File: src/rtl/serial_sub_pkg.sv
// -----------------------------------------------------------------------------
// serial_sub_pkg
// Shared definitions for the digit-serial subtractor:
//   - FSM state encodings (IDLE / RUN / DONE)
//   - slice-counter width helper (clog2 of the slice count, minimum 1 bit)
// -----------------------------------------------------------------------------
package serial_sub_pkg;

  typedef logic [1:0] state_t;

  localparam state_t ST_IDLE = 2'd0;
  localparam state_t ST_RUN  = 2'd1;
  localparam state_t ST_DONE = 2'd2;

  // Width of a counter that must index slices 0 .. n-1.
  // A single-slice operation still needs a 1-bit counter register.
  function automatic int cnt_width(input int n);
    if (n <= 2) begin
      return 1;
    end
    return $clog2(n);
  endfunction

endpackage : serial_sub_pkg

File: src/rtl/serial_subtractor_sub_digit.sv
// -----------------------------------------------------------------------------
// sub_digit
// Combinational DIGIT-bit borrow-ripple subtractor: d = x - y - bi.
//
// Ports
//   x  [DIGIT-1:0] in  : minuend slice
//   y  [DIGIT-1:0] in  : subtrahend slice
//   bi             in  : borrow into the least significant bit
//   d  [DIGIT-1:0] out : difference slice
//   bo             out : borrow out of the most significant bit
// -----------------------------------------------------------------------------
module sub_digit #(
  parameter int DIGIT = 1
) (
  input  logic [DIGIT-1:0] x,
  input  logic [DIGIT-1:0] y,
  input  logic             bi,
  output logic [DIGIT-1:0] d,
  output logic             bo
);

  logic brw;

  always_comb begin
    brw = bi;
    d   = '0;
    for (int i = 0; i < DIGIT; i++) begin
      d[i] = x[i] ^ y[i] ^ brw;
      // A bit position borrows when x is 0 and something is taken from it,
      // or when both y and the incoming borrow must be taken.
      brw  = (~x[i] & (y[i] | brw)) | (y[i] & brw);
    end
    bo = brw;
  end

endmodule : sub_digit

File: src/rtl/serial_subtractor.sv
// -----------------------------------------------------------------------------
// serial_subtractor
// Digit-serial subtractor computing a - b - bin over WIDTH/DIGIT clock cycles,
// least significant slice first, with unsigned borrow-out and signed overflow.
//
// Parameters
//   WIDTH : operand width (2..64)
//   DIGIT : bits processed per cycle (must divide WIDTH)
//
// Ports
//   clk              in  : clock, rising edge
//   rst              in  : synchronous active-high reset
//   start            in  : begin a subtraction (ignored while busy)
//   a, b [WIDTH-1:0] in  : minuend / subtrahend, sampled on accepted start
//   bin              in  : borrow-in, sampled on accepted start
//   busy             out : high for the N processing cycles
//   done             out : one-cycle completion pulse
//   diff [WIDTH-1:0] out : a - b - bin modulo 2^WIDTH
//   bout             out : unsigned borrow-out (a < b + bin)
//   ovf              out : two's-complement overflow
//
// diff/bout/ovf are registered and change only when an operation completes,
// so downstream logic never sees a partially assembled result.
// -----------------------------------------------------------------------------
module serial_subtractor
  import serial_sub_pkg::*;
#(
  parameter int WIDTH = 8,
  parameter int DIGIT = 1
) (
  input  logic             clk,
  input  logic             rst,
  input  logic             start,
  input  logic [WIDTH-1:0] a,
  input  logic [WIDTH-1:0] b,
  input  logic             bin,
  output logic             busy,
  output logic             done,
  output logic [WIDTH-1:0] diff,
  output logic             bout,
  output logic             ovf
);

  localparam int N     = WIDTH / DIGIT;
  localparam int CNT_W = cnt_width(N);
  localparam logic [CNT_W-1:0] CNT_LAST = CNT_W'(N - 1);
  localparam logic [CNT_W-1:0] CNT_ONE  = CNT_W'(1);

  generate
    if ((WIDTH < 2) || (WIDTH > 64)) begin : g_bad_width
      $error("serial_subtractor: WIDTH must be in 2..64");
    end
    if ((DIGIT < 1) || ((WIDTH % DIGIT) != 0)) begin : g_bad_digit
      $error("serial_subtractor: DIGIT must divide WIDTH");
    end
  endgenerate

  // Signed overflow of a - b: only possible when the operands differ in sign,
  // and visible as a result whose sign disagrees with the minuend.
  function automatic logic sub_ovf(input logic a_sgn, input logic b_sgn,
                                   input logic d_sgn);
    return (a_sgn != b_sgn) && (d_sgn != a_sgn);
  endfunction

  // Control state
  state_t           state;
  logic [CNT_W-1:0] cnt;
  logic             brw;

  // Datapath state (not reset: contents only matter after an accepted start)
  logic [WIDTH-1:0] a_sh;
  logic [WIDTH-1:0] b_sh;
  logic [WIDTH-1:0] d_sh;
  logic             a_sgn;
  logic             b_sgn;

  logic             accept;
  logic             last;
  logic [DIGIT-1:0] slice_d;
  logic             slice_bo;
  logic [WIDTH-1:0] slice_ext;
  logic [WIDTH-1:0] d_next;

  assign accept = !rst && start && (state != ST_RUN);
  assign last   = (state == ST_RUN) && (cnt == CNT_LAST);

  assign busy = (state == ST_RUN);
  assign done = (state == ST_DONE);

  sub_digit #(
    .DIGIT (DIGIT)
  ) u_sub_digit (
    .x  (a_sh[DIGIT-1:0]),
    .y  (b_sh[DIGIT-1:0]),
    .bi (brw),
    .d  (slice_d),
    .bo (slice_bo)
  );

  // The result register fills from the top: each new slice enters at the
  // MSB end, so after N shifts the first slice sits at bit 0.
  always_comb begin
    slice_ext              = '0;
    slice_ext[DIGIT-1:0]   = slice_d;
    d_next = (d_sh >> DIGIT) | (slice_ext << (WIDTH - DIGIT));
  end

  // Control: FSM, slice counter, borrow chain, result registers
  always_ff @(posedge clk) begin
    if (rst) begin
      state <= ST_IDLE;
      cnt   <= '0;
      brw   <= 1'b0;
      diff  <= '0;
      bout  <= 1'b0;
      ovf   <= 1'b0;
    end else begin
      case (state)
        ST_IDLE, ST_DONE: begin
          if (start) begin
            state <= ST_RUN;
            cnt   <= '0;
            brw   <= bin;
          end else begin
            state <= ST_IDLE;
          end
        end
        ST_RUN: begin
          brw <= slice_bo;
          cnt <= cnt + CNT_ONE;
          if (last) begin
            state <= ST_DONE;
            diff  <= d_next;
            bout  <= slice_bo;
            ovf   <= sub_ovf(a_sgn, b_sgn, d_next[WIDTH-1]);
          end
        end
        default: begin
          state <= ST_IDLE;
        end
      endcase
    end
  end

  // Datapath: operand shift registers and partial result
  always_ff @(posedge clk) begin
    if (accept) begin
      a_sh  <= a;
      b_sh  <= b;
      a_sgn <= a[WIDTH-1];
      b_sgn <= b[WIDTH-1];
    end else if (state == ST_RUN) begin
      a_sh <= a_sh >> DIGIT;
      b_sh <= b_sh >> DIGIT;
      d_sh <= d_next;
    end
  end

endmodule : serial_subtractor

File: config.mk
export PLATFORM = asap7
export DESIGN_NAME = serial_subtractor
export DESIGN_NICKNAME = d
export VERILOG_FILES = /design/src/rtl/serial_sub_pkg.sv /design/src/rtl/serial_subtractor_sub_digit.sv /design/src/rtl/serial_subtractor.sv
export SDC_FILE = /design/constraint.sdc
export NUM_CORES = 1
export LEC_CHECK = 0
export BUFFER_PORTS_ARGS = -buffer_cell BUFx2_ASAP7_75t_R
export CORE_ASPECT_RATIO = 1.2
export CORE_MARGIN = 1.5
export CORE_UTILIZATION = 56
export CORNER = BC
export DETAILED_ROUTE_END_ITERATION = 8
export PLACE_DENSITY = 0.8
export SLEW_MARGIN = 30
export SYNTH_ARGS = -nofsm -noshare
export SYNTH_HDL_FRONTEND = slang
export SYNTH_SLANG_ARGS = --single-unit
File: constraint.sdc
# times in ps, capacitances in fF
create_clock -name clk -period 193 [get_ports clk]
set_input_delay 48.25 -clock clk [delete_from_list [all_inputs] [get_ports clk]]
set_output_delay 48.25 -clock clk [all_outputs]
set_load 5 [all_outputs]
======== Word level (Yosys, flattened, before mapping) ========
Cells that the tools add are included.
word-level totals
  logic and storage cells ................. 52
  register bits after elaboration ......... 42
  output and inout bits ................... 12
  input bits .............................. 20
operators by class
  equal/unequal tests ..................... 8
  bitwise gates (word level) .............. 9
  muxes and demuxes ....................... 11
  $add $sub $neg .......................... 1
  reductions and logical operators ........ 12
operators with widths
  operator                                                                number
  8-bit two-way mux                                                       4
  7-bit by 8-bit OR with 8-bit output                                     1
  3-bit one-hot mux with 2 select lines                                   1
  2-bit AND reduction                                                     3
  1-bit logical AND                                                       4
  2-bit by 1-bit != test with 1-bit output (second input constant)        2
  2-bit one-hot mux with 2 select lines                                   1
  2-bit nonzero test                                                      2
  3-bit by 1-bit adder with 3-bit output (second input constant)          1
  3-bit equality test (second input constant)                             1
  3-bit two-way mux                                                       1
  1-bit AND                                                               2
  2-bit by 1-bit equality test with 1-bit output (second input constant)  1
  2-bit equality test (second input constant)                             1
  2-bit zero test                                                         1
  1-bit two-way mux                                                       2
  2-bit two-way mux                                                       1
  1-bit != test                                                           2
  2-bit != test (second input constant)                                   1
  1-bit NOT                                                               2
  1-bit OR                                                                2
  1-bit one-hot mux with 2 select lines                                   1
  2-bit OR reduction                                                      1
  1-bit XOR                                                               2
  1-bit zero test                                                         1

======== Longest topological paths before layout ========
Gate-level depths: netlist of the first run.
  word-level depth ........................ 5
  mapped depth ............................ 6
  depth with buffers taken out ............ 5

======== Hierarchy ========
A second synthesis of the first run with hierarchy kept.
unflattened totals
  cells, all modules ...................... 209
  area total of the unflattened synthesis .. 26.521 um^2
by module, submodules not included
  module             cells an instance  seq. area each (um^2)  area each (um^2)  times used
  serial_subtractor  206                11.956                 26.171            1
  sub_digit          3                  0.000                  0.350             1

======== Least setup slack after synthesis of the first run ========
OpenSTA, ideal clock, no wires.
  kind .................................... register -> output
  from .................................... register state[0]
  to ...................................... output busy
  path buffers ............................ 1
  required time ........................... 144.8 ps
  slack ................................... 14.3 ps
  cell stages (with the launch flop) ...... 5
  data arrival time ....................... 130.5 ps
  path through ............................ DFFHQNx1 > INVx1 > NAND2x2 > INVx2 > BUFx2
between the ends
  longest elaborated chain between the ends .. 1
RTL lines
  what                                            line                      RTL
  start, declared                                 serial_subtractor.sv:66   state_t state;
  start signal, assigned                          serial_subtractor.sv:111  state <= ST_IDLE;
  start signal, assigned                          serial_subtractor.sv:121  state <= ST_RUN;
  start signal, assigned                          serial_subtractor.sv:125  state <= ST_IDLE;
  2-bit by 1-bit equality test with 1-bit output  serial_subtractor.sv:87   assign busy = (state == ST_RUN);
  end, declared                                   serial_subtractor.sv:37   output logic busy,
No other way between the ends.

======== Final worst setup path of the first run ========
Ends and elaborated chain as after synthesis.

==> reports/results.tsv, run 1 <==
metric	value	unit
status	finished, final reports clean	
Vert. Die Dim	10.52	um
Initial Utilization	58.32	%
gr ovfl total	0	
drt total wl	443	um
post-route minimum period	189.3	ps
via-per-instance ratio	5.936	
DR iter-0 viols	50	
Mapped Area	26.40	um^2
M2 Routed Length	172	um
core area	45.27	um^2
CP Class	flip-flop to output port	
Initial DRT Pass Iterations	3	
part of the Yosys area used for sequential elements	45.28	%
syn_nets	228	
final setup fails	0	
launch point of the worst hold path	rst	
H-tree depth	2	
Leakage Power	0.01749	uW
R2R depth	5	
max cap viols	0	
final slew viol count	0	
highest routed layer	M5	
Worst setup EP type	output port	
RR Startpoint	b_sh[0]	
first-pass GRT wire length	733	um
r2r setup slk	15	ps
Design Power	784.7	uW
num ports	32	
TritonCTS Sinks	41	
largest net degree at the start of global routing	26	
clock slew at reported path FFs	27	ps
post-layout net count	261	
Yosys top cell area share	45.28	%
IO Port Bufs	31	
Power Dens Cells	25440	mW/mm^2
hold endpoint	cnt[0]	
worst endpoint required time	145	ps
DRC Markers	0	
post-layout instance area	30.85	um^2
Cell variety after synth	24	
maximum VDD drop	5.755	mV
drt wl/cell	1.502	um
fmax	5.282	GHz
TritonCTS clock tree	built	
DR WL M3	217	um
routed length on M4	35	um
Final Cycle Share	98.09	%
Root Buffer	BUFx2	
Area Growth Syn to Fin	16.84	%
max_slew headroom	77.83	%
Worst-Margin Slew	70.93	ps
num rows	27	
Routed Antenna Nets	0	
Longest Clk Path Bufs	2	
top post-synthesis cells by area	DFFHQNx1 (45%), OA211x2 (11%), AOI21x1 (7.5%)	
Antenna diodes	0	
GRT Util Overall	5.715	%
die area	97.52	um^2
Die Wd	9.268	um
final hold vios	0	
hold bufs inserted after CTS	0	
hpwl dp	310.4	um
clock skew	3.110	ps
Mapped Cells	207	
via count	1751	
worst skew pair latency	39	ps
CP Launch Type	flip-flop	
Placed Instance Area	29.68	um^2
share of cells above drive strength 1	39.00	%
maximum fanout along the worst path	5	
# fillers	276	
Final Wtd Congestion	0.5055	
arrival time at the worst endpoint	141	ps
Hold Crit Class	primary input to flip-flop	
Synth Register Bits	41	
vias in the first global route	1708	
hold depth	2	
Worst R2R End	ovf	
synthesized area per cell	0.1276	um^2
YS warnings	1	
area leader, netlist	DFFHQNx1	
cts bufs inserted	5	
how the worst max path moves through the flow:
stage                        start  endpoint  slack (ps)  cells past startpoint
after floorplan           state[0]      busy          14                      4
after global placement         rst     a_sgn          13                      6
after detailed placement       rst   b_sh[1]          13                      6
after CTS                 state[0]      done         0.1                      3
after global routing      state[0]      busy        -0.4                      4
final                     state[0]      busy           4                      4
flip-flops by register name, summed over array words and instances, names as in the netlist, 2 cells and up:
| register | cells |
|---|---|
| diff | 8 |
| a_sh | 8 |
| cnt | 3 |
| d_sh | 7 |
| state | 2 |
| b_sh | 8 |
critical path, stage by stage (launching register included):
cell and delay, ps:
DFFHQNx2 55, INVx2 11, NAND2x2 12, INVx2 8, BUFx4f 16
cell usage in the layout (no fill, tap or decap):
cell,synthesis,layout
OR3x1,9,9
AND2x2,2,1
OA21x2,8,8
OAI21x1,2,2
DFFHQNx2,0,1
OR3x2,1,1
BUFx6f,1,3
AND4x1,2,2
INVx1,38,36
AOI21x1,17,17
AND3x1,3,3
FAx1,1,1
NAND2x1,16,16
OR4x1,1,1
BUFx2,10,35
AND3x2,1,1
AO221x1,1,1
AND2x4,0,1
AO21x1,17,17
NAND2x2,1,1
INVx2,2,4
OA211x2,26,26
DFFHQNx1,41,40
BUFx3,3,7
OR2x2,2,2
NOR2x1,2,2
INVx3,0,1
BUFx4f,0,2
power by group:
group / total (uW) / internal, uW / switching [uW]
logic: 190 / 100 / 89.9
clock network: 162 / 57.0 / 105
registers: 433 / 402 / 31.1
total: 785 / 559 / 226
synthesized netlist by cell type (all sizes together):
master,instances
AND2,2
AND3,4
AND4,2
AO21,17
AO221,1
AOI21,17
BUF,14
DFFHQN,41
FA,1
INV,40
NAND2,17
NOR2,2
OA21,8
OA211,26
OAI21,2
OR2,2
OR3,10
OR4,1
per-layer routing:
metal  track usage, %  up-vias
M7                  0        -
M6                  0        0
M5              2.065        0
M4              2.735       17
M3              11.17       79
M2              11.91      906
M1                  -      749
final cells by class:
cell class	instances	area (um^2)	share of cell area, %
Clock inverter	1	0.07290	0.2363
Timing Repair Buffer	40	3.281	10.63
Inverter	40	1.808	5.860
Tap cell	54	1.575	5.104
Multi-Input combinational cell	112	11.59	37.57
Clock buffer	7	0.5540	1.796
Sequential cell	41	11.97	38.80
kinds of logic after synthesis:
family | count (synthesis) | share of synthesized area (%)
flops | 41 | 45.28
simple gates | 40 | 13.75
compound gates | 71 | 29.16
fa+ha+maj | 1 | 0.7731
buf+inv | 54 | 11.04
stage by stage:
stage / hold WS [ps] / cells / setup TNS [ps] / util, % / setup WS (ps)
floorplan: 35.06 / 207 / 0 / - / 14.28
global placement: 35.97 / 284 / 0 / 65.57 / 12.92
detailed placement: 35.78 / 284 / 0 / 65.57 / 13.27
CTS: 16.42 / 294 / 0 / 67.70 / 0.1171
global route: 14.88 / 295 / -0.3952 / 68.15 / -0.3952
finish: 16.38 / 295 / 0 / 68.15 / 3.688
what timing repair did:
item,4_1_cts,5_1_grt
setup endpoints to repair,2,2
setup buffers,2,1
pin swaps,0,0
resized for setup,8,3
No activity file was read; power rests on OpenSTA's default activity.
==> run 2, diff against run 1 <==
==> constraint.sdc (replaced) <==
# times in ps, capacitances in fF
create_clock -name clk -period 193 [get_ports clk]
set_input_delay 28.95 -clock clk [delete_from_list [all_inputs] [get_ports clk]]
set_output_delay 28.95 -clock clk [all_outputs]
set_load 5 [all_outputs]
==> reports/results.tsv, run 2 (synthesis results as in run 1) <==
metric	value	unit
commonest non-fill, non-tap cells in the layout	DFFHQNx1 (41), BUFx2 (39), INVx1 (38)	
worst skew pair latency	39	ps
final slew viol count	0	
drt total wl	437	um
RR Startpoint	state[1]	
core area	45.27	um^2
arrival time at the worst endpoint	157	ps
num ports	32	
via count	1778	
slowest CP cell	DFFHQNx1	
Power Dens Cells	25240	mW/mm^2
maximum VDD drop	4.781	mV
Routed Antenna Nets	0	
die area	97.52	um^2
Worst path top cell family by delay	buffers and inverters	
Final Cycle Share	96.34	%
final setup fails	0	
launch point of the worst hold path	a[7]	
clock skew	3.359	ps
Initial Utilization	58.32	%
hpwl dp	313.3	um
IO Port Bufs	31	
Vert. Die Dim	10.52	um
DR iter-0 viols	32	
CP Launch Type	flip-flop	
final hold vios	0	
maximum fanout along the worst path	11	
Initial DRT Pass Iterations	3	
GRT Util Overall	5.710	%
Die Wd	9.268	um
setup TNS	0	ps
H-tree depth	2	
DRC Markers	0	
Worst setup EP type	output port	
post-route minimum period	185.9	ps
Place WS	16.48	ps
CP bufs+invs	3	
post-layout net count	262	
share of cells above drive strength 1	38.02	%
Hold Crit Class	primary input to flip-flop	
vias in the first global route	1723	
Worst-Margin Slew	67.99	ps
drt wl/cell	1.476	um
num rows	27	
RSZ-0062 raised after global routing	false	
Root Buffer	BUFx2	
Final Wtd Congestion	0.5173	
max_slew headroom	78.75	%
CP peak stage delay	50	ps
TritonCTS clock tree	built	
TritonCTS Sinks	41	
clock slew at reported path FFs	27	ps
via-per-instance ratio	6.007	
first-pass GRT wire length	744	um
Final Worst Setup Slack	7.060	ps
Leakage Power	0.01720	uW
Longest Clk Path Bufs	2	
Antenna diodes	0	
largest net degree at the start of global routing	23	
fmax	5.378	GHz
critical-path cell list	INVx1, BUFx6f, AND2x2, BUFx3	
worst endpoint required time	164	ps
Area Growth Syn to Fin	16.29	%
most common cell after layout, fill and taps aside	DFFHQNx1	
cts bufs inserted	5	
largest registers	a_sh x8, b_sh x8, diff x8	
status	finished, final reports clean	
gr ovfl total	0	
CP Class	flip-flop to output port	
max cap viols	0	
Setup crit start	state[1]	
## run 2: cell types whose count changed in the layout (fill, tap and decap cells not counted), sizes merged
cell | before | now
BUF | 47 | 49
INV | 41 | 40
## run 2: worst register-to-register path, delay by kind of cell (launching register included)
| kind | cells | stage delay, ps |
|---|---|---|
| AOI/OAI and AO/OA | 1 | 21 |
| buffers and inverters | 2 | 30 |
| DFF | 1 | 51 |
| and+or+nand+nor | 2 | 67 |
## run 2: final timing paths
| path | endpoint | slack, ps | cells past startpoint |
|---|---|---|---|
| worst max-delay path | done | 7 | 4 |
| worst min-delay path | a_sgn | 3 | 2 |
| worst max register to register | diff[7] | 17 | 5 |
| worst min register to register | a_sh[4] | 35 | 1 |
## run 2: final cells by class
cell class                      instances  area [um^2]
Tap cell                               54        1.575
Sequential cell                        41        11.96
Multi-Input combinational cell        112        11.53
Inverter                               40        1.808
Timing Repair Buffer                   41        3.251
Clock buffer                            8       0.5832
Fill cell                             239        14.57
## run 2: stage by stage
stage	instances	hold WS, ps	total power [uW]	utilization (%)	area, um^2
floorplan	207	23.68	606.0	-	26.40
global placement	285	35.80	629.2	65.76	29.77
detailed placement	285	36.02	630.2	65.76	29.77
CTS	295	3.042	775.6	67.44	30.53
global route	296	1.750	794.6	67.83	30.71
finish	296	2.781	774.9	67.83	30.71
## run 2: timing repair
item,4_1_cts,5_1_grt
setup endpoints to repair,2,2
hold buffers,1,0
hold endpoints to repair,2,0
setup buffers,1,1
gates resized for setup,1,4
## run 2: where the power goes
part	total, uW	leakage [uW]	internal [uW]	switching [uW]
clock	156	0.000348	54.8	102
sequential	431	0.00634	402	29.4
combinational	188	0.0105	98.1	89.4
total	775	0.0172	554	220
## run 2: layer usage
layer	routed length (um)	global-route usage [%]	up-vias
M7	0	0	-
M6	0	0	0
M2	177	11.95	935
M5	18	2.452	0
M3	206	10.89	74
M4	35	2.694	18
M1	-	-	751
==> run 3, diff against run 2 <==
- CTS_CLUSTER_SIZE: not set -> 24
- PLACE_DENSITY: 0.8 -> 0.78
- SYNTH_HIERARCHICAL: not set -> 1
- SYNTH_MINIMUM_KEEP_SIZE: not set -> 0
==> reports/results.tsv, run 3 <==
metric	value	unit
Vert. Die Dim	10.54	um
syn_nets	230	
TritonCTS Sinks	41	
Async SR Flop Fraction	0	%
Worst path top cell family by delay	flip-flops	
Psw	223.3	uW
Synth Register Bits	41	
commonest non-fill, non-tap cells in the layout	DFFHQNx1 (40), INVx1 (38), BUFx2 (38)	
post-route minimum period	185.5	ps
maximum fanout along the worst path	9	
vias in the first global route	1771	
worst endpoint required time	164	ps
CP Class	flip-flop to output port	
worst skew pair latency	39	ps
Antenna diodes	0	
final hold vios	0	
Leakage Power	0.01760	uW
cts bufs inserted	5	
gr ovfl total	0	
area leader, netlist	DFFHQNx1	
Initial Utilization	58.08	%
Final Cycle Share	96.09	%
RSZ-0062 raised after global routing	false	
Cell variety after synth	26	
hold depth	2	
Root Buffer	BUFx2	
Hold Crit Class	primary input to flip-flop	
Area Growth Syn to Fin	17.59	%
fmax	5.392	GHz
RR Startpoint	a_sh[0]	
status	finished, final reports clean	
via-per-instance ratio	6.113	
Yosys top cell area share	45.08	%
routed length on M4	38	um
DR WL M3	205	um
largest registers	a_sh x8, b_sh x8, diff x8	
Final Wtd Congestion	0.4990	
first-pass GRT wire length	744	um
core area	45.66	um^2
largest net degree at the start of global routing	23	
H-tree depth	2	
drt total wl	434	um
Initial DRT Pass Iterations	3	
CP Launch Type	flip-flop	
Design Power	838.5	uW
GRT Util Overall	5.681	%
Worst setup EP type	output port	
slowest CP cell	DFFHQNx2	
clock skew	3.289	ps
top post-synthesis cells by area	DFFHQNx1 (45%), OA211x2 (11%), INVx1 (6.4%)	
maximum VDD drop	4.940	mV
M2 Routed Length	170	um
Int Pwr	615.2	uW
max_slew headroom	77.07	%
setup TNS	0	ps
DRC Markers	0	
setup bufs post-CTS	0	
num rows	27	
Worst-Margin Slew	73.38	ps
die area	97.81	um^2
TritonCTS clock tree	built	
max cap viols	0	
synthesized area per cell	0.1269	um^2
via count	1834	
most common cell after layout, fill and taps aside	DFFHQNx1	
drt wl/cell	1.447	um
top-count cell post-synth	DFFHQNx1	
final slew viol count	0	
hpwl dp	321.8	um
Top FF cell, synth	DFFHQNx1	
Worst R2R End	ovf	
YS warnings	33	
num ports	32	
critical-path cell list	INVx2, BUFx3, AND2x2, BUFx2	
Clk pwr share	25.5	%
clock slew at reported path FFs	27	ps
part of the Yosys area used for sequential elements	45.08	%
Power Dens Cells	26890	mW/mm^2
CP peak stage delay	54	ps
Mapped Cells	209	
launch point of the worst hold path	a[7]	
Comb pwr share	23.3	%
hold endpoint	a_sgn	
CP bufs+invs	3	
Die Wd	9.282	um
Longest Clk Path Bufs	2	
r2r setup slk	12	ps
R2R depth	6	
highest routed layer	M5	
IO Port Bufs	31	
arrival time at the worst endpoint	157	ps
switching share of total power	26.62	%
DR iter-0 viols	33	
final setup fails	0	
Reg power frac	51.3	%
Routed Antenna Nets	0	
share of cells above drive strength 1	40.65	%
# fillers	246	
Mapped Area	26.52	um^2
post-layout net count	266	
Synth top cells by count	DFFHQNx1 (41), INVx1 (39), OA211x2 (26)	
-- run 3: routing by layer --
layer  global-route usage [%]  up-vias
M1                          -      760
M2                      11.19      950
M3                      11.84      105
M4                      2.389       19
M5                      2.108        0
M6                          0        0
M7                          0        -
-- run 3: logic make-up after synthesis --
kind of cell             synth area share [%]
AND/OR/NAND/NOR                         13.69
AO/OA/AOI/OAI                           28.97
buffers and inverters                   11.49
adder cells (fa/ha/maj)                0.7697
flip-flops                              45.08
-- run 3: power groups by stage --
stage               sequential [uW]  clock [uW]  combinational (uW)
finish                          430         214                 195
global route                    432         224                 205
CTS                             430         216                 195
detailed placement              443           0                 194
global placement                443           0                 192
floorplan                       441           0                 169
-- run 3: worst max path at each step --
stage	from	to	slack, ps	cells after the start
after global placement	a_sh[0]	ovf	14	6
after detailed placement	a_sh[0]	ovf	11	6
after floorplan	a_sh[0]	ovf	20	6
after CTS	state[0]	busy	2	4
after global routing	state[1]	done	0.9	4
final	state[1]	done	8	4
-- run 3: worst register-to-register path: cells and delay by family (launching register included) --
kind | cells | stage delay (ps)
fa+ha+maj | 1 | 57
flops | 1 | 43
buf+inv | 2 | 19
compound gates | 1 | 22
simple gates | 2 | 33
-- run 3: metrics by stage --
| stage | worst slack (ps) | cells | util, % | hold slack [ps] | area [um^2] |
|---|---|---|---|---|---|
| after global routing | 0.8971 | 300 | 68.29 | 2.183 | 31.19 |
| final | 7.549 | 300 | 68.29 | 4.741 | 31.19 |
| after CTS | 1.707 | 300 | 68.23 | 3.578 | 31.16 |
| after floorplan | 19.90 | 209 | - | 25.35 | 26.52 |
| after detailed placement | 10.87 | 291 | 66.09 | 36.12 | 30.18 |
| after global placement | 14.35 | 291 | 66.09 | 35.81 | 30.18 |
-- run 3: layout make-up --
cell class	count	area [um^2]	area share, %
sequential	41	11.97	38.38
multi-input combinational	112	11.52	36.93
timing repair buffer	43	3.295	10.57
inverter	42	1.925	6.171
tap	54	1.575	5.049
clock buffer	8	0.9040	2.899
-- run 3: timing repair --
| action | CTS | global route |
|---|---|---|
| setup endpoints to repair | 0 | 2 |
| resized for setup | 0 | 2 |
| hold endpoints to repair | 1 | 0 |
| hold buffers | 1 | 0 |
